Note: the PDK is modified. The flow below ran on ASAP7 with modified .lib files, in which the cells' delays, pin capacitances and power were randomly rescaled. The results are therefore not those of the original ASAP7. The other PDK files (.lef, .gds, wire RC) are unchanged.

$ cat src/rtl/minv_result_out.sv
// Snapshots the modular-inverse result register chosen by minv_flag and streams it out LS word first.
// Define MINV_FINAL_SUB_EN to add a final conditional subtraction of p before streaming.
module minv_result_out #(
    parameter int WIDTH = 256,
    parameter int WORD  = 32
) (
    input  logic             clk,
    input  logic             rst_n,
    input  logic             start,
    input  logic [1:0]       minv_flag,
    input  logic [WIDTH-1:0] regx1,
    input  logic [WIDTH-1:0] regx2,
    input  logic [WIDTH-1:0] regt,
    input  logic [WIDTH-1:0] p,
    output logic             busy,
    output logic             err,
    output logic             out_valid,
    input  logic             out_ready,
    output logic [WORD-1:0]  out_data,
    output logic             out_last
);

    localparam int NBEATS = WIDTH / WORD;
    localparam int CW     = (NBEATS > 1) ? $clog2(NBEATS) : 1;
    localparam logic [CW-1:0] LAST_BEAT = CW'(NBEATS - 1);
    localparam logic [CW-1:0] CNT_ONE   = CW'(1);

`ifdef MINV_FINAL_SUB_EN
    typedef enum logic [1:0] {
        S_IDLE   = 2'd0,
        S_REDUCE = 2'd1,
        S_SEND   = 2'd2
    } state_t;
`else
    typedef enum logic [1:0] {
        S_IDLE = 2'd0,
        S_SEND = 2'd2
    } state_t;
`endif

    state_t           state;
    logic [WIDTH-1:0] buffer;
    logic [CW-1:0]    cnt;
    logic [WIDTH-1:0] sel_reg;

    always_comb begin
        sel_reg = regx1;
        case (minv_flag)
            2'b01:   sel_reg = regx2;
            2'b11:   sel_reg = regt;
            default: sel_reg = regx1;
        endcase
    end

`ifdef MINV_FINAL_SUB_EN
    // Inputs to the inverse are already below p, so one subtraction yields the canonical residue.
    logic [WIDTH-1:0] reduced;
    assign reduced = (buffer >= p) ? (buffer - p) : buffer;
`else
    logic unused_p;
    assign unused_p = ^p;
`endif

    // The buffer drains to zero as it is shifted, so the beat port rests at zero in IDLE.
    assign out_data = buffer[WORD-1:0];

    always_ff @(posedge clk or negedge rst_n) begin
        if (!rst_n) begin
            state     <= S_IDLE;
            buffer    <= '0;
            cnt       <= '0;
            busy      <= 1'b0;
            err       <= 1'b0;
            out_valid <= 1'b0;
            out_last  <= 1'b0;
        end else begin
            err <= 1'b0;
            case (state)
                S_IDLE: begin
                    if (start) begin
                        if (minv_flag == 2'b10) begin
                            err <= 1'b1;
                        end else begin
                            buffer <= sel_reg;
                            cnt    <= '0;
                            busy   <= 1'b1;
`ifdef MINV_FINAL_SUB_EN
                            state  <= S_REDUCE;
`else
                            state     <= S_SEND;
                            out_valid <= 1'b1;
                            out_last  <= 1'b0;
`endif
                        end
                    end
                end
`ifdef MINV_FINAL_SUB_EN
                S_REDUCE: begin
                    buffer    <= reduced;
                    state     <= S_SEND;
                    out_valid <= 1'b1;
                    out_last  <= 1'b0;
                end
`endif
                S_SEND: begin
                    if (out_ready) begin
                        buffer <= buffer >> WORD;
                        cnt    <= cnt + CNT_ONE;
                        if (out_last) begin
                            state     <= S_IDLE;
                            busy      <= 1'b0;
                            out_valid <= 1'b0;
                            out_last  <= 1'b0;
                        end else begin
                            out_last <= ((cnt + CNT_ONE) == LAST_BEAT);
                        end
                    end
                end
                default: begin
                    state <= S_IDLE;
                end
            endcase
        end
    end

endmodule

$ cat config.mk
export PLATFORM = asap7
export DESIGN_NAME = minv_result_out
export DESIGN_NICKNAME = d
export VERILOG_FILES = /design/src/rtl/minv_result_out.sv
export SDC_FILE = /design/constraint.sdc
export NUM_CORES = 1
export LEC_CHECK = 0
export BUFFER_PORTS_ARGS = -buffer_cell BUFx2_ASAP7_75t_R
export CORE_AREA = 1 1 35.1 35.3
export CORNER = WC
export DETAILED_ROUTE_END_ITERATION = 16
export DIE_AREA = 0 0 36.1 36.3
export SLEW_MARGIN = 20
export SYNTH_ARGS = -nofsm -noshare
export SYNTH_HDL_FRONTEND = slang
export SYNTH_SLANG_ARGS = --single-unit
export WC_NLDM_LIB_FILES = /design/modified/asap7sc7p5t_AO_RVT_SS_nldm_211120.lib /design/modified/asap7sc7p5t_INVBUF_RVT_SS_nldm_220122.lib /design/modified/asap7sc7p5t_OA_RVT_SS_nldm_211120.lib /design/modified/asap7sc7p5t_SIMPLE_RVT_SS_nldm_211120.lib /design/modified/asap7sc7p5t_SEQ_RVT_SS_nldm_220123.lib
$ cat constraint.sdc
# times in ps, capacitances in fF
create_clock -name clk -period 320 [get_ports clk]
set_clock_uncertainty 15 [all_clocks]
set_input_delay 16 -clock clk [delete_from_list [all_inputs] [get_ports clk]]
set_output_delay 16 -clock clk [all_outputs]
set_load 10 [all_outputs]
$ cat asap7_excerpts/config.mk
# Excerpt of asap7/config.mk
# A value set with ?= is a default, which the design's own settings replace.
export DONT_USE_CELLS          = *x1p*_ASAP7* *xp*_ASAP7*
export DONT_USE_CELLS          += SDF* ICG*
export MIN_ROUTING_LAYER       ?= M2
export MIN_CLK_ROUTING_LAYER   ?= M4
export MAX_ROUTING_LAYER       ?= M7
$ cat asap7_excerpts/tech.lef
# Excerpt of asap7/lef/asap7_tech_1x_201209.lef
LAYER M1
  TYPE ROUTING ;
  DIRECTION VERTICAL ;
  PITCH 0.036 ;
  WIDTH 0.018 ;
END M1
LAYER M2
  TYPE ROUTING ;
  DIRECTION HORIZONTAL ;
  WIDTH 0.018 ;
  PITCH 0.045 0.036 ;
END M2
LAYER M3
  TYPE ROUTING ;
  DIRECTION VERTICAL ;
  PITCH 0.036 ;
  WIDTH 0.018 ;
END M3
LAYER M4
  TYPE ROUTING ;
  DIRECTION HORIZONTAL ;
  PITCH 0.048 ;
  WIDTH 0.024 ;
END M4
LAYER M5
  TYPE ROUTING ;
  DIRECTION VERTICAL ;
  PITCH 0.048 ;
  WIDTH 0.024 ;
END M5
LAYER M6
  TYPE ROUTING ;
  DIRECTION HORIZONTAL ;
  PITCH 0.064 ;
  WIDTH 0.032 ;
END M6
LAYER M7
  TYPE ROUTING ;
  DIRECTION VERTICAL ;
  PITCH 0.064 ;
  WIDTH 0.032 ;
  TYPE ROUTING ;
  DIRECTION VERTICAL ;
END M7
# Excerpt of asap7/lef/asap7sc7p5t_28_R_1x_220121a.lef
SITE asap7sc7p5t
  CLASS CORE ;
  SIZE 0.054 BY 0.270 ;
END asap7sc7p5t
$ cat asap7_excerpts/setRC.tcl
# Excerpt of asap7/setRC.tcl
# kohm/um and fF/um, for estimates until the routed wires are extracted.
set_layer_rc -layer M2 -resistance 4.62311E-02 -capacitance 1.84542E-01
set_layer_rc -layer M3 -resistance 3.63251E-02 -capacitance 1.53955E-01
set_layer_rc -layer M4 -resistance 2.03083E-02 -capacitance 1.89434E-01
set_layer_rc -layer M5 -resistance 1.93005E-02 -capacitance 1.71593E-01
set_layer_rc -layer M6 -resistance 1.18619E-02 -capacitance 1.76146E-01
set_layer_rc -layer M7 -resistance 1.25311E-02 -capacitance 1.47030E-01
set_wire_rc -signal -resistance 3.23151E-02 -capacitance 1.73323E-01
set_wire_rc -clock -resistance 5.13971E-02 -capacitance 1.44549E-01
$ cat asap7_excerpts/modified/cells.lib
/* modified .lib: these are not the original PDK's values */
/* Excerpt of the modified library that the flow read. It holds, for a selection of cell families,
   the type with the most instances after synthesis (run 1). Some cells of the worst setup path
   after synthesis (run 1) are included. Delay tables are given for some arcs of that path, cut to
   the rows and columns near its slews and loads. Of an arc's conditions, only those that set its
   delay on the path are kept. Further tables are examples, with their first few index points only.
   All files have the units and conditions of the first. Other cells, attributes and tables are
   omitted. */
/* /design/modified/asap7sc7p5t_AO_RVT_SS_nldm_211120.lib (modified) */
library (asap7sc7p5t_AO_RVT_SS_nldm_211120) {
  delay_model : table_lookup;
  capacitive_load_unit (1,ff);
  leakage_power_unit : "1pW";
  time_unit : "1ps";
  voltage_unit : "1V";
  input_threshold_pct_fall : 50;
  input_threshold_pct_rise : 50;
  nom_voltage : 0.63;
  output_threshold_pct_fall : 50;
  output_threshold_pct_rise : 50;
  slew_lower_threshold_pct_fall : 10;
  slew_lower_threshold_pct_rise : 10;
  slew_upper_threshold_pct_fall : 90;
  slew_upper_threshold_pct_rise : 90;
  lu_table_template (delay_template_7x7_x1) {
    variable_1 : input_net_transition;
    variable_2 : total_output_net_capacitance;
  }
  power_lut_template (power_template_7x7_x1) {
    variable_1 : input_transition_time;
    variable_2 : total_output_net_capacitance;
  }
  cell (AO21x1_ASAP7_75t_R) {
    area : 0.08748;
    leakage_power () {
      value : 2521;
    }
    pin (Y) {
      direction : output;
      function : "(A1 * A2) + (B)";
      max_capacitance : 46.08;
      internal_power () {
        related_pin : "B";
        when : "(!A1 * !A2)";
        rise_power (power_template_7x7_x1) {
          index_1 ("5, 10");
          index_2 ("0.72, 1.44, 2.88");
          values ( \
            "0.0842187, 0.0869815, 0.0890929", \
            "0.0817792, 0.0846489, 0.0869598" \
          );
        }
      }
    }
    pin (A1) {
      direction : input;
      capacitance : 0.478491;
    }
    pin (A2) {
      direction : input;
      capacitance : 0.491274;
    }
    pin (B) {
      direction : input;
      capacitance : 0.492101;
    }
  }
  cell (AOI22x1_ASAP7_75t_R) {
    area : 0.1458;
    pin (Y) {
      direction : output;
      function : "(!A1 * !B1) + (!A1 * !B2) + (!A2 * !B1) + (!A2 * !B2)";
      max_capacitance : 46.08;
      timing () {
        related_pin : "B2";
        timing_sense : negative_unate;
        timing_type : combinational;
        when : "(!A1 * A2 * B1)";
        cell_rise (delay_template_7x7_x1) {
          index_1 ("5, 10, 20, 40");
          index_2 ("0.72, 1.44");
          values ( \
            "10.2613, 12.9747", \
            "11.0226, 13.7767", \
            "12.4516, 15.2215", \
            "14.9269, 17.9904" \
          );
        }
      }
    }
    pin (A1) {
      direction : input;
      capacitance : 0.91852;
    }
    pin (A2) {
      direction : input;
      capacitance : 1.04354;
    }
    pin (B1) {
      direction : input;
      capacitance : 0.838049;
    }
    pin (B2) {
      direction : input;
      capacitance : 0.965666;
    }
  }
}
/* /design/modified/asap7sc7p5t_INVBUF_RVT_SS_nldm_220122.lib (modified) */
library (asap7sc7p5t_INVBUF_RVT_SS_nldm_211120) {
  lu_table_template (delay_template_7x7_x1) {
    variable_1 : input_net_transition;
    variable_2 : total_output_net_capacitance;
  }
  cell (BUFx2_ASAP7_75t_R) {
    area : 0.0729;
    leakage_power () {
      value : 1546.44;
    }
    pin (Y) {
      direction : output;
      function : "A";
      max_capacitance : 92.16;
    }
    pin (A) {
      direction : input;
      capacitance : 0.430525;
    }
  }
  cell (BUFx3_ASAP7_75t_R) {
    area : 0.08748;
    pin (Y) {
      direction : output;
      function : "A";
      max_capacitance : 92.16;
      timing () {
        related_pin : "A";
        timing_sense : positive_unate;
        timing_type : combinational;
        cell_fall (delay_template_7x7_x1) {
          index_1 ("5, 10, 20, 40");
          index_2 ("2.88, 5.76");
          values ( \
            "18.0404, 21.665", \
            "19.0838, 22.6936", \
            "21.4248, 25.0435", \
            "25.8581, 29.4904" \
          );
        }
      }
    }
    pin (A) {
      direction : input;
      capacitance : 0.499551;
    }
  }
  cell (INVx1_ASAP7_75t_R) {
    area : 0.04374;
    leakage_power () {
      value : 763.731;
    }
    pin (Y) {
      direction : output;
      function : "!A";
      max_capacitance : 46.08;
    }
    pin (A) {
      direction : input;
      capacitance : 0.532465;
    }
  }
  cell (INVx2_ASAP7_75t_R) {
    area : 0.05832;
    pin (Y) {
      direction : output;
      function : "!A";
      max_capacitance : 92.16;
      timing () {
        related_pin : "A";
        timing_sense : negative_unate;
        timing_type : combinational;
        cell_fall (delay_template_7x7_x1) {
          index_1 ("40, 80");
          index_2 ("11.52, 23.04");
          values ( \
            "28.6833, 46.2765", \
            "38.3305, 56.0159" \
          );
        }
      }
    }
    pin (A) {
      direction : input;
      capacitance : 1.02061;
    }
  }
}
/* /design/modified/asap7sc7p5t_OA_RVT_SS_nldm_211120.lib (modified) */
library (asap7sc7p5t_OA_RVT_SS_nldm_211120) {
  lu_table_template (delay_template_7x7_x1) {
    variable_1 : input_net_transition;
    variable_2 : total_output_net_capacitance;
  }
  power_lut_template (power_template_7x7_x1) {
    variable_1 : input_transition_time;
    variable_2 : total_output_net_capacitance;
  }
  cell (OA21x2_ASAP7_75t_R) {
    area : 0.10206;
    leakage_power () {
      value : 3269.34;
    }
    pin (Y) {
      direction : output;
      function : "(A1 * B) + (A2 * B)";
      max_capacitance : 92.16;
      internal_power () {
        related_pin : "B";
        when : "(!A1 * A2)";
        rise_power (power_template_7x7_x1) {
          index_1 ("5, 10");
          index_2 ("1.44, 2.88");
          values ( \
            "0.0963578, 0.100591", \
            "0.0950096, 0.0990934" \
          );
        }
      }
    }
    pin (A1) {
      direction : input;
      capacitance : 0.533525;
    }
    pin (A2) {
      direction : input;
      capacitance : 0.564641;
    }
    pin (B) {
      direction : input;
      capacitance : 0.552872;
    }
  }
  cell (OA22x2_ASAP7_75t_R) {
    area : 0.1458;
    pin (Y) {
      direction : output;
      function : "(A1 * B1) + (A1 * B2) + (A2 * B1) + (A2 * B2)";
      max_capacitance : 92.16;
      timing () {
        related_pin : "B1";
        timing_sense : positive_unate;
        timing_type : combinational;
        when : "(A1 * !A2 * !B2)";
        cell_fall (delay_template_7x7_x1) {
          index_1 ("10, 20");
          index_2 ("1.44, 2.88, 5.76");
          values ( \
            "29.8195, 33.9303, 40.5481", \
            "31.6483, 35.7564, 42.375" \
          );
        }
      }
    }
    pin (A1) {
      direction : input;
      capacitance : 0.525729;
    }
    pin (A2) {
      direction : input;
      capacitance : 0.565405;
    }
    pin (B1) {
      direction : input;
      capacitance : 0.47918;
    }
    pin (B2) {
      direction : input;
      capacitance : 0.533874;
    }
  }
}
/* /design/modified/asap7sc7p5t_SIMPLE_RVT_SS_nldm_211120.lib (modified) */
library (asap7sc7p5t_SIMPLE_RVT_SS_nldm_211120) {
  lu_table_template (delay_template_7x7_x1) {
    variable_1 : input_net_transition;
    variable_2 : total_output_net_capacitance;
  }
  cell (AND2x2_ASAP7_75t_R) {
    area : 0.08748;
    leakage_power () {
      value : 2122.95;
    }
    pin (Y) {
      direction : output;
      function : "(A * B)";
      max_capacitance : 92.16;
      timing () {
        related_pin : "A";
        timing_sense : positive_unate;
        timing_type : combinational;
        cell_fall (delay_template_7x7_x1) {
          index_1 ("20, 40, 80");
          index_2 ("1.44, 2.88");
          values ( \
            "26.8757, 30.5344", \
            "32.5798, 36.2248", \
            "41.919, 45.7448" \
          );
        }
      }
    }
    pin (A) {
      direction : input;
      capacitance : 0.416171;
    }
    pin (B) {
      direction : input;
      capacitance : 0.456061;
    }
  }
  cell (NAND2x1_ASAP7_75t_R) {
    area : 0.08748;
    leakage_power () {
      value : 979.104;
    }
    pin (Y) {
      direction : output;
      function : "(!A) + (!B)";
      max_capacitance : 46.08;
      timing () {
        related_pin : "A";
        timing_sense : negative_unate;
        timing_type : combinational;
        cell_rise (delay_template_7x7_x1) {
          index_1 ("5, 10, 20");
          index_2 ("0.72, 1.44");
          values ( \
            "10.7183, 14.1169", \
            "11.8956, 15.3234", \
            "14.4288, 17.8358" \
          );
        }
      }
    }
    pin (A) {
      direction : input;
      capacitance : 0.739919;
    }
    pin (B) {
      direction : input;
      capacitance : 0.739555;
    }
  }
  cell (NOR2x2_ASAP7_75t_R) {
    area : 0.1458;
    leakage_power () {
      value : 3949.39;
    }
    pin (Y) {
      direction : output;
      function : "(!A * !B)";
      max_capacitance : 92.16;
      timing () {
        related_pin : "A";
        timing_sense : negative_unate;
        timing_type : combinational;
        cell_rise (delay_template_7x7_x1) {
          index_1 ("5, 10, 20");
          index_2 ("1.44, 2.88, 5.76");
          values ( \
            "7.1825, 9.61241, 14.4101", \
            "8.01746, 10.4643, 15.2799", \
            "9.45963, 11.9222, 16.7561" \
          );
        }
      }
    }
    pin (A) {
      direction : input;
      capacitance : 1.61102;
    }
    pin (B) {
      direction : input;
      capacitance : 1.71523;
    }
  }
  cell (OR2x2_ASAP7_75t_R) {
    area : 0.08748;
    leakage_power () {
      value : 2024.85;
    }
    pin (Y) {
      direction : output;
      function : "(A) + (B)";
      max_capacitance : 92.16;
      timing () {
        related_pin : "A";
        timing_sense : positive_unate;
        timing_type : combinational;
        cell_rise (delay_template_7x7_x1) {
          index_1 ("5, 10");
          index_2 ("1.44, 2.88, 5.76");
          values ( \
            "23.5892, 28.3874, 37.0719", \
            "25.292, 30.0857, 38.7975" \
          );
        }
      }
    }
    pin (A) {
      direction : input;
      capacitance : 0.439922;
    }
    pin (B) {
      direction : input;
      capacitance : 0.452744;
    }
  }
  cell (TIEHIx1_ASAP7_75t_R) {
    area : 0.04374;
    leakage_power () {
      value : 1.15109;
    }
    pin (H) {
      direction : output;
      function : "1";
    }
  }
}
/* /design/modified/asap7sc7p5t_SEQ_RVT_SS_nldm_220123.lib (modified) */
library (asap7sc7p5t_SEQ_RVT_SS_nldm_220123) {
  lu_table_template (delay_template_7x7) {
    variable_1 : input_net_transition;
    variable_2 : total_output_net_capacitance;
  }
  power_lut_template (passive_power_template_7x1) {
    variable_1 : input_transition_time;
  }
  cell (DFFASRHQNx1_ASAP7_75t_R) {
    area : 0.37908;
    leakage_power () {
      value : 4204.61;
    }
    pin (QN) {
      direction : output;
      function : "IQN";
      max_capacitance : 46.08;
      timing () {
        related_pin : "CLK";
        timing_sense : non_unate;
        timing_type : rising_edge;
        cell_rise (delay_template_7x7) {
          index_1 ("5, 10, 20");
          index_2 ("0.72, 1.44, 2.88");
          values ( \
            "71.6405, 79.3648, 92.1732", \
            "73.3904, 81.1287, 93.9333", \
            "76.9228, 84.6685, 97.4748" \
          );
        }
      }
    }
    pin (CLK) {
      direction : input;
      capacitance : 0.386244;
      internal_power () {
        when : "(!D * !RESETN * !SETN * !QN)";
        rise_power (passive_power_template_7x1) {
          index_1 ("5, 10, 20");
          values ( \
            "0.201655, 0.200161, 0.197796" \
          );
        }
      }
    }
    pin (D) {
      direction : input;
      capacitance : 0.469752;
    }
    pin (RESETN) {
      direction : input;
      capacitance : 0.626582;
    }
    pin (SETN) {
      direction : input;
      capacitance : 0.913505;
    }
    ff (IQN,IQNN) {
      clear : "!SETN";
      clocked_on : "CLK";
      next_state : "!D";
      preset : "!RESETN";
    }
  }
}
The following results are with the modified .lib, not the original.
[After elaboration in Yosys (flattened, before gate mapping)]
Cells that the tools add are included.
Operators by class
  add/subtract/negate cells: 1
  equality and inequality tests: 9
  multiplexer cells: 27
  reduce and logical (&&, ||, !) cells: 5
Operators by type and width (number)
  $pmux 256 s2: 2
  $mux 256: 3
  $mux 1: 11
  $mux 3: 3
  $mux 2: 4
  $ne 2x2->1 const B: 4
  $reduce_and 4->1: 2
  $eq 2x2->1 const B: 3
  $pmux 3 s2: 1
  $reduce_and 5->1: 1
  $pmux 1 s2: 2
  $pmux 2 s2: 1
  $add 3x1->3 const B: 1
  $eq 3x3->1 const B: 1
  $eq 2x1->1 const B: 1
  $logic_not 2->1: 1
  $reduce_bool 2->1: 1
Word-level totals
  flip-flop bits (word level): 264
  output and inout bits: 36
  logic and storage cells: 48
  bits of input ports: 1030

[Logic depth before layout (Yosys ltp)]
Gate-level depths: netlist (run 1).
  depth after elaboration: 5
  gate-level depth with buffers: 7
  mapped depth without buffers: 4

[Worst setup path before layout (run 1)]
Ideal clock, no wire load.
  kind: register to register
  start: reg, netlist name out_valid
  end: reg buffer[100]
  stages on the path, launching flop included: 8
  arrival: 260.3 ps
  clock period less this slack: 308.9 ps
  required time: 271.5 ps
  setup slack: 11.1 ps
  buffers on the path: 3
  library setup time: 33.5 ps
  path through: DFFASRHQNx1 INVx2 AND2x2 BUFx3 BUFx3 BUFx2 OA22x2 AOI22x1
RTL lines
  to (signal assigned): line 84  | buffer <= sel_reg;
  to (signal assigned): line 107  | buffer <= buffer >> WORD;
  to (decl): line 42  | logic [WIDTH-1:0] buffer;

[Cells and area after synthesis (run 1), for the excerpt's cell types]
Instances and area
  DFFASRHQNx1: number 262, total area 99.319 sq um
  BUFx2: number 260, total area 18.954 sq um
  OA21x2: number 227, total area 23.168 sq um
  AO21x1: number 227, total area 19.858 sq um
  AND2x2: number 226, total area 19.770 sq um
  AOI22x1: number 224, total area 32.659 sq um
  OA22x2: number 224, total area 32.659 sq um
  INVx1: number 137, total area 5.992 sq um
  NAND2x1: number 33, total area 2.887 sq um
  OR2x2: number 33, total area 2.887 sq um
  BUFx3: number 26, total area 2.274 sq um
  NOR2x2: number 1, total area 0.146 sq um
  INVx2: number 1, total area 0.058 sq um
  TIEHIx1: number 1, total area 0.044 sq um
  other types (11): number 319, total area 40.241 sq um
  all cells: number 2201, total area 300.917 sq um

[Cell delays on the worst setup path before layout (run 1)]
Ideal clock, no wire load.
Launch
  kind: register to register
  launch clock arrival: 0.0 ps
Arc by arc
  DFFASRHQNx1: arc CLK->QN, edges rise->rise, input slew 0.0 ps, fanout 2, load capacitance 1.97 fF, cell delay 82.3 ps, output arrival 82.3 ps
  INVx2: arc A->Y, edges rise->fall, input slew 46.7 ps, fanout 6, load capacitance 12.21 fF, cell delay 31.4 ps, output arrival 113.7 ps
  AND2x2: arc A->Y, edges fall->fall, input slew 41.7 ps, fanout 3, load capacitance 2.54 fF, cell delay 35.8 ps, output arrival 149.5 ps
  BUFx3: arc A->Y, edges fall->fall, input slew 16.3 ps, fanout 10, load capacitance 4.37 fF, cell delay 22.4 ps, output arrival 171.9 ps
  BUFx3: arc A->Y, edges fall->fall, input slew 14.1 ps, fanout 10, load capacitance 4.30 fF, cell delay 21.8 ps, output arrival 193.7 ps
  BUFx2: arc A->Y, edges fall->fall, input slew 14.0 ps, fanout 10, load capacitance 4.79 fF, cell delay 26.0 ps, output arrival 219.7 ps
  OA22x2: arc B1->Y, edges fall->fall, input slew 19.8 ps, fanout 1, load capacitance 0.97 fF, cell delay 30.3 ps, output arrival 250.0 ps
  AOI22x1: arc B2->Y, edges fall->rise, input slew 12.0 ps, fanout 1, load capacitance 0.47 fF, cell delay 10.3 ps, output arrival 260.3 ps
At the end point
  arrival: 260.3 ps
  required time: 271.5 ps
  setup slack: 11.1 ps

The following results are with the modified .lib, not the original.
==> results of run 1 <==
-- registers in the layout (all words and copies together), names as in the netlist --
| register | count |
|---|---|
| err | 1 |
| out_last | 1 |
| cnt | 3 |
| out_valid | 1 |
| buffer | 256 |
-- cells by family (layout without fill, tap and decap cells) --
family	after synthesis	after routing	synth area share [%]
other	1	262	0.0145
AND/OR/NAND/NOR	298	298	8.70
AO/OA/AOI/OAI	1193	1193	47.3
flip-flops	262	262	33.0
buffers and inverters	447	2624	11.0
-- synthesized netlist by cell type --
library cell,count,share of area [%]
AO32x1,32,1.2
BUFx2,260,6.3
AOI21x1,1,0.039
INVx1,137,2.0
TIEHIx1,1,0.015
NOR2x2,1,0.048
AOI22x1,224,11
BUFx6f,2,0.097
OA22x2,224,11
OR4x1,1,0.034
AND3x1,1,0.029
BUFx3,26,0.76
NOR2x1,1,0.029
OA21x2,227,7.7
DFFASRHQNx1,262,33
OA211x2,33,1.3
AND5x1,1,0.039
NAND2x1,33,0.96
AND2x2,226,6.6
AO21x1,227,6.6
OAI21x1,225,8.7
INVx2,1,0.019
BUFx12f,21,1.8
OR2x2,33,0.96
AND4x1,1,0.034
-- metal layers --
metal	track usage (%)	vias to the layer above	routed length, microns
M1	-	12500	-
M2	23.4	17900	4520
M3	20.3	2637	6210
M4	4.90	400	1640
M5	3.29	6	587
M6	0.00942	2	2
M7	0.0931	-	3
-- power by group through the flow --
stage,registers [mW],logic (mW),clock network (mW)
floorplan,1.48,2.03,0
global placement,1.59,2.38,0
detailed placement,1.59,2.39,0
CTS,1.58,2.64,0.519
global route,1.60,3.01,0.543
finish,1.57,2.87,0.510
-- what timing repair did --
action                     4_1_cts  5_1_grt
pin swaps                        0        1
hold endpoints to repair       524      257
setup endpoints to repair      106       47
setup buffers                    1        0
hold buffers                   690      827
-- stage by stage --
step,utilization [%],hold WS (ps),instance area [sq um]
6_report,42.0,-31.0,487
5_1_grt,42.0,-36.8,487
4_1_cts,36.7,-50.0,425
3_5_place_dp,31.7,15.1,368
3_3_place_gp,31.7,17.1,368
2_1_floorplan,-,-25.8,312
-- final cells by class --
| type | count | share of cell area [%] |
|---|---|---|
| Tap cell | 316 | 1.89 |
| Timing Repair Buffer | 2453 | 38.1 |
| Multi-Input combinational cell | 1491 | 34.6 |
| Clock inverter | 11 | 0.230 |
| Sequential cell | 262 | 20.4 |
| Inverter | 138 | 1.26 |
| Tie cell | 262 | 2.35 |
| Clock buffer | 22 | 1.21 |
-- worst max-delay path by stage --
stage               slack, ps          end      start  cells past startpoint
CTS                         3  buffer[144]  out_valid                      9
finish                      2  buffer[204]  out_valid                      7
detailed placement       -0.9   buffer[71]  out_valid                      6
global placement            1   buffer[39]  out_valid                      6
global route               -3  buffer[106]  out_valid                      7
floorplan                  11  buffer[100]  out_valid                      7
-- critical path, stage by stage (launching register included) --
cell and delay [ps]:
DFFASRHQNx1 78, BUFx3 24, OA211x2 45, BUFx3 26, BUFx6f 25, OA22x2 35, AOI22x1 11, BUFx2 17
==> run summary, run 1 <==
Hold_sp: regx2[112]
Cell count after placement: 3403
RR Startpoint: out_valid
N_diodes: 0
Fin crit period: 318 ps
Hpwl dp: 9.36 mm
Sw Ratio: 43.0%
Clock power share: 10.3%
IO Port Bufs: 809
Die X-Extent: 36.1 microns
Min-Delay Path Class: input port to register
Final count of hold timing violations: 82
Post-Route Hold Slack: -31.0 ps
Critical path type: register to register
TritonRoute pass-1 iters: 5
Number of synthesized register bits: 262
Seq pwr share: 31.8%
Mean area per synthesized cell: 0.137 sq um
Tcrit/Tclk final: 99.4%
Row count: 126
Routed vias: 33500
# fillers: 5232
Vias per cell: 6.76
Initial core utilization: 26.0%
Maximum level of the CTS H-tree: 1
Reg2Reg Setup Slack: 2 ps
Die height: 36.3 microns
CTS Buf Count: 19
Final non-filler cell total: 4955
Vias in the first global route: 26800
Relative max-transition margin: 37.6%
Nets: 5657
R2R cell count: 7
Overall power: 4.95 mW
Die area: 1310 sq um
First-pass GRT wire length: 16.9 mm
Status: finished with violations
Data required, critical path: 350 ps
Comb pwr share: 57.9%
Sw power: 2.13 mW
Max frequency: 3140 MHz
DRC: 0
RSZ-0062 raised after global routing: true
Initial DRC count: 639
Post-route ant nets: 0
Worst Path Arrival: 348 ps
Hold endpoint: buffer[112]
WHS Path Cells: 4
Setup_tns: 0 ps
Leakage power: 5510 nW
Cell variety after synth: 25
Most common cell after layout, fill and taps aside: BUFx2
Least-Margin Pin Slew: 200 ps
Sequential area share after synthesis: 33.0%
Clock Root Buffer: BUFx8
Largest net degree at the start of global routing: 88
Violated checks: hold timing
Mapped Area: 301 sq um
Clk buf depth: 3
Crit Path Max Fanout: 25
Clk sinks: 262
P_int: 2.82 mW
Final GP Congestion: 0.605
Core Box Area: 1160 sq um
WL/cell: 2.62 microns
I/O pins: 1066
Final worst slack: 1.93 ps
Most frequent cells in the layout: 2325 x BUFx2, 262 x DFFASRHQNx1, 262 x TIEHIx1
Critical Path Sink Type: register
Worst skew pair latency: 78 ps
Gr ovfl total: 0
CTS tree: built
Layout area overhead: 61.9%
Final wirelength: 13.0 mm
Power Density: 10200 nW/um^2
FF-to-FF End: buffer[204]
Final Slew Violations: 0
Max_cap viols: 0
Share of layout cells above drive strength 1: 69.7%
Register Area: 99.3 sq um
Synth Instances: 2201
Total GRT Usage: 10.6%
Place WS: -0.946 ps
Footprint of the multi-input gates: 168 sq um
Crit start category: register
Clock-pin slew on the worst setup and hold paths: 13 ps
Final setup violation count: 0
Synth warn: 1
Peak supply drop: 0.00314 V
Power figures use the tool's default switching activity.
==> run 2, diff against run 1 <==
--- a/config.mk
+++ b/config.mk
@@ -10,6 +10,7 @@
 export CORNER = WC
 export DETAILED_ROUTE_END_ITERATION = 16
 export DIE_AREA = 0 0 36.1 36.3
+export GPL_TIMING_DRIVEN = 0
 export SLEW_MARGIN = 20
 export SYNTH_ARGS = -nofsm -noshare
 export SYNTH_HDL_FRONTEND = slang
The following results are with the modified .lib, not the original.
==> run summary, run 2 (synthesis gave the netlist of run 1 again) <==
WL/cell: 2.88 microns (+10%)
CP max stage cell: DFFASRHQNx1
Relative max-transition margin: 35.5% (-2.0 points)
Violated checks: hold timing, setup timing
Row count: 126 (unchanged)
# fillers: 5220 (-0.23%)
Initial DRC count: 584 (-8.6%)
Final count of hold timing violations: 80 (-2.4%)
Routed vias: 36300 (+8.4%)
Largest net degree at the start of global routing: 94 (+6.8%)
Fin crit period: 323 ps (+5.39 ps)
Clk sinks: 262 (unchanged)
Comb pwr share: 58.2% (+0.3 points)
Worst skew pair latency: 78 ps (about the same)
Worst Path Arrival: 349 ps (+2 ps)
Clock Root Buffer: BUFx8
P_int: 2.80 mW (-0.65%)
Least-Margin Pin Slew: 206 ps (+6.56 ps)
Most frequent cells in the layout: 2638 x BUFx2, 262 x DFFASRHQNx1, 262 x TIEHIx1
Max_cap viols: 0 (unchanged)
Status: finished with violations
Crit path buf inv count: 4 (unchanged)
Power Density: 9780 nW/um^2 (-3.8%)
Vias per cell: 6.92 (+2.4%)
Peak supply drop: 0.00313 V (-0.34%)
Vias in the first global route: 27800 (+4.1%)
Initial core utilization: 26.0% (unchanged)
Hpwl dp: 11.2 mm (+20%)
Layout area overhead: 69.3%
Final Slew Violations: 0 (unchanged)
Share of layout cells above drive strength 1: 71.4% (+1.7 points)
CTS tree: built
Max frequency: 3090 MHz (-1.7%)
Cell count after placement: 3590 (+5.5%)
Post-route ant nets: 0 (unchanged)
CP top delay family: flip-flops
First-pass GRT wire length: 18.4 mm (+9.1%)
Overall power: 4.98 mW (+0.62%)
I/O pins: 1066 (unchanged)
Die area: 1310 sq um (unchanged)
Setup_tns: -41.2 ps (-41.2 ps)
Crit-path cells: BUFx6f -> OA211x2 -> BUFx6f -> BUFx12f -> BUFx12f -> OA22x2 -> AOI22x1
Core Box Area: 1160 sq um (unchanged)
Clock power share: 10.2% (about the same)
CTS Buf Count: 19 (unchanged)
Nets: 5948 (+5.1%)
DP Area: 382 sq um (+3.8%)
Final GP Congestion: 0.650 (+7.4%)
Min-Delay Path Class: input port to register
Final setup violation count: 35 (+35)
N_diodes: 0 (unchanged)
Post-Route Hold Slack: -8.23 ps (+22.8 ps)
Final non-filler cell total: 5246 (+5.9%)
Final worst slack: -3.47 ps (-5.39 ps)
Seq pwr share: 31.6% (-0.2 points)
Most common cell after layout, fill and taps aside: BUFx2
Final Core Density: 44.0% (+1.9 points)
Leakage power: 5810 nW (+5.3%)
Die height: 36.3 microns (unchanged)
Total GRT Usage: 11.9% (+1.3 points)
TritonRoute pass-1 iters: 4 (-1)
Clock-pin slew on the worst setup and hold paths: 13 ps (about the same)
Tcrit/Tclk final: 101% (+1.7 points)
Critical path type: register to register
Sw power: 2.18 mW (+2.3%)
Clk buf depth: 3 (unchanged)
Sw Ratio: 43.7% (+0.72 points)
Maximum level of the CTS H-tree: 1 (unchanged)
Final wirelength: 15.1 mm (+17%)
CP peak stage delay: 89 ps (+11 ps)
Max FFs per register: 256 (unchanged)
DRC: 0 (unchanged)
Critical Path Sink Type: register
Largest Register: buffer
Final Cell Area: 510 sq um (+4.6%)
Regs by FF count: buffer (256), cnt (3)
Crit Path Max Fanout: 11 (-56%)
RSZ-0062 raised after global routing: true
Die X-Extent: 36.1 microns (unchanged)
Data required, critical path: 346 ps (-4 ps)
Crit start category: register
IO Port Bufs: 809 (unchanged)
Gr ovfl total: 0 (unchanged)
==> run 2: path summary, 6_finish.rpt <==
check / slack, ps / to / from / cells past startpoint
max in group asynchronous: 109 / buffer[249] / rst_n / 8
min: -8 / buffer[164] / regx1[164] / 6
min in group asynchronous: 11 / buffer[27] / rst_n / 7
max: -3 / buffer[191] / out_valid / 7
min reg2reg: 54 / buffer[54] / buffer[54] / 1
max reg2reg: -3 / buffer[191] / out_valid / 7
==> run 2: power groups by stage <==
stage	Clock [mW]	Combinational, mW	Sequential, mW
after floorplan	0	2.03	1.48
after global placement	0	2.52	1.59
after detailed placement	0	2.53	1.58
after CTS	0.517	2.71	1.58
after global routing	0.537	3.02	1.60
final	0.511	2.90	1.57
==> run 2: cell type report <==
class | instances | area, sq um | share of cell area, %
well taps | 316 | 9.21 | 1.81
inverters | 138 | 6.05 | 1.19
clock inverters | 10 | 1.27 | 0.249
multi-input cells | 1491 | 168 | 33.1
tie cells | 262 | 11.5 | 2.25
repair buffers | 2439 | 180 | 35.4
clock buffers | 23 | 6.04 | 1.18
plain buffers | 305 | 27.3 | 5.37
flip-flops and latches | 262 | 99.3 | 19.5
==> run 2: per-stage QoR <==
step                hold slack, ps  worst slack [ps]
floorplan                    -25.8              11.1
global placement              25.4              -256
detailed placement           -3.26             -19.4
CTS                          -49.5             -4.32
global route                 -12.3             -8.99
finish                       -8.23             -3.47
==> run 2: metal layers <==
layer	vias up	track usage, %	wire length (microns)
M1	13100	-	-
M2	19300	26.4	5140
M3	3371	24.1	7240
M4	550	4.01	1890
M5	4	3.27	852
M6	0	0.00471	1
M7	-	0.106	0
==> run 2: repair_timing <==
item | in CTS | in global routing
setup endpoints to repair | 246 | 170
gates resized for setup | 28 | 51
hold endpoints to repair | 430 | 245
gates cloned | 1 | 7
setup buffers | 10 | 6
pin swaps | 44 | 136
hold buffers | 728 | 875
==> run 2: worst min-delay path, cell delays in order <==
cell     delay, ps
BUFx2           14
BUFx2           16
BUFx2           16
OA21x2          25
OAI21x1          9
AOI22x1          8
==> run 3, diff against run 2 <==
--- a/config.mk
+++ b/config.mk
@@ -11,6 +11,7 @@
 export DETAILED_ROUTE_END_ITERATION = 16
 export DIE_AREA = 0 0 36.1 36.3
 export GPL_TIMING_DRIVEN = 0
+export SETUP_SLACK_MARGIN = 30.0
 export SLEW_MARGIN = 20
 export SYNTH_ARGS = -nofsm -noshare
 export SYNTH_HDL_FRONTEND = slang
The following results are with the modified .lib, not the original.
==> run summary, run 3 (synthesis gave the netlist of run 1 again) <==
Crit path buf inv count: 5 (+1)
Vias per cell: 7.00 (+1.2%)
Leakage power: 5870 nW (+1.1%)
Peak supply drop: 0.00316 V (+0.86%)
Final wirelength: 15.1 mm (-0.34%)
Critical path type: register to register
Die height: 36.3 microns (unchanged)
Worst skew pair latency: 80 ps (about the same)
Clock Root Buffer: BUFx8
RSZ-0062 raised after global routing: true
Power Density: 9810 nW/um^2 (+0.36%)
Critical Path Sink Type: register
Tcrit/Tclk final: 103% (+2.1 points)
Gr ovfl total: 0 (unchanged)
Initial core utilization: 26.0% (unchanged)
N_diodes: 0 (unchanged)
Final GP Congestion: 0.634 (-2.5%)
Crit-path cells: BUFx3 -> BUFx6f -> OA211x2 -> BUFx12f -> BUFx12f -> BUFx12f -> OA22x2 -> AOI22x1
Regs by FF count: buffer (256), cnt (3)
Layout area overhead: 70.5%
CP peak stage delay: 76 ps (-12 ps)
Worst Path Arrival: 357 ps (+7 ps)
Row count: 126 (unchanged)
Final Slew Violations: 0 (unchanged)
Least-Margin Pin Slew: 216 ps (+9.41 ps)
First-pass GRT wire length: 18.3 mm (-0.71%)
Hpwl dp: 10.8 mm (-3.6%)
Overall power: 5.04 mW (+1.1%)
Relative max-transition margin: 32.6% (-2.9 points)
I/O pins: 1066 (unchanged)
CP max stage cell: DFFASRHQNx1
Final setup violation count: 114 (+230%)
Max FFs per register: 256 (unchanged)
RR Startpoint: out_valid
Hold_sp: regt[126]
Most frequent cells in the layout: 2634 x BUFx2, 262 x DFFASRHQNx1, 262 x TIEHIx1
Maximum level of the CTS H-tree: 1 (unchanged)
Crit Path Max Fanout: 10 (-1)
Post-route ant nets: 0 (unchanged)
CP startpoint: out_valid
CTS Buf Count: 20 (+1)
WL/cell: 2.87 microns (-0.48%)
Die area: 1310 sq um (unchanged)
Fin crit period: 330 ps (+6.58 ps)
Status: finished with violations
Cell count after placement: 3590 (unchanged)
Post-Route Hold Slack: -11.2 ps (-3.01 ps)
Data required, critical path: 347 ps (about the same)
Core Box Area: 1160 sq um (unchanged)
Most frequent CP cell: BUFx12f
Nets: 5955 (+0.12%)
Final worst slack: -10.0 ps (-6.58 ps)
DRC: 0 (unchanged)
DP Area: 382 sq um (about the same)
Max_cap viols: 0 (unchanged)
Routed vias: 36800 (+1.3%)
Final Cell Area: 513 sq um (+0.70%)
Final count of hold timing violations: 139 (+74%)
Min-Delay Path Class: input port to register
CP top delay family: buffers and inverters
Crit start category: register
Max frequency: 3030 MHz (-2.0%)
Vias in the first global route: 28000 (+0.36%)
Largest Register: buffer
Initial DRC count: 619 (+6.0%)
Violated checks: hold timing, setup timing
Most common cell after layout, fill and taps aside: BUFx2
CTS tree: built
Largest net degree at the start of global routing: 90 (-4.3%)
Clk buf depth: 3 (unchanged)
Final non-filler cell total: 5253 (+0.13%)
IO Port Bufs: 809 (unchanged)
Clk sinks: 262 (unchanged)
Clock-pin slew on the worst setup and hold paths: 13 ps (about the same)
Total GRT Usage: 11.7% (-0.21 points)
Die X-Extent: 36.1 microns (unchanged)
TritonRoute pass-1 iters: 4 (unchanged)
Share of layout cells above drive strength 1: 71.5% (about the same)
==> run 3: cell count changes in the layout (fill, tap and decap cells not counted), sizes merged <==
| cell | before | now |
|---|---|---|
| INV | 146 | 143 |
| BUF | 2767 | 2777 |
==> run 3: per-layer routing <==
layer / share of wire (%) / routed length (microns) / up-vias / global-route usage (%)
M1: - / - / 13100 / -
M2: 34 / 5100 / 19500 / 26.5
M3: 48 / 7190 / 3636 / 23.9
M4: 14 / 2130 / 515 / 4.47
M5: 4.4 / 657 / 12 / 1.80
M6: 0.046 / 7 / 0 / 0
M7: 0 / 0 / - / 0
==> run 3: final timing paths <==
kind / to / slack, ps / depth (start not counted)
worst max-delay path: buffer[123] / -10 / 8
worst min-delay path: buffer[126] / -11 / 6
worst max register to register: buffer[123] / -10 / 8
worst min register to register: buffer[49] / 54 / 1
max in group asynchronous: buffer[254] / 69 / 7
min in group asynchronous: buffer[24] / 10 / 5
==> run 3: power breakdown <==
group	total (mW)	leakage, nW	switching (mW)	internal [mW]
sequential	1.58	698	0.318	1.26
combinational	2.92	5040	1.60	1.31
clock	0.540	131	0.280	0.259
total	5.04	5870	2.20	2.83
==> run 3: worst register-to-register path, stage by stage, from the launching register on <==
cell and delay [ps]:
DFFASRHQNx1 76, BUFx3 23, BUFx6f 17, OA211x2 43, BUFx12f 20, BUFx12f 19, BUFx12f 34, OA22x2 34
AOI22x1 13
==> run 3: timing repair <==
| item | 4_1_cts | 5_1_grt |
|---|---|---|
| setup endpoints to repair | 260 | 261 |
| gates resized for setup | 66 | 61 |
| cloned | 2 | 9 |
| setup buffers | 8 | 6 |
| hold endpoints to repair | 468 | 257 |
| pin swaps | 3 | 15 |
| hold buffers | 728 | 876 |
==> run 3: area by class of cell <==
cell class | count | area (sq um)
Clock buffer | 27 | 6.71
Multi-Input combinational cell | 1491 | 169
Tie cell | 262 | 11.5
Clock inverter | 7 | 1.17
Sequential cell | 262 | 99.3
Tap cell | 316 | 9.21
Fill cell | 4971 | 646
Inverter | 138 | 6.07
Timing Repair Buffer | 2441 | 181
Buffer | 309 | 29.7
==> run 3: metrics by stage <==
stage	setup slack (ps)	setup TNS, ps	util, %
after global placement	-251	-58339	32.8
after CTS	-6.16	-93.1	38.5
after floorplan	15.7	0	-
after detailed placement	-34.9	-2585	33.0
final	-10.0	-457	44.3
after global routing	-14.2	-1373	44.3
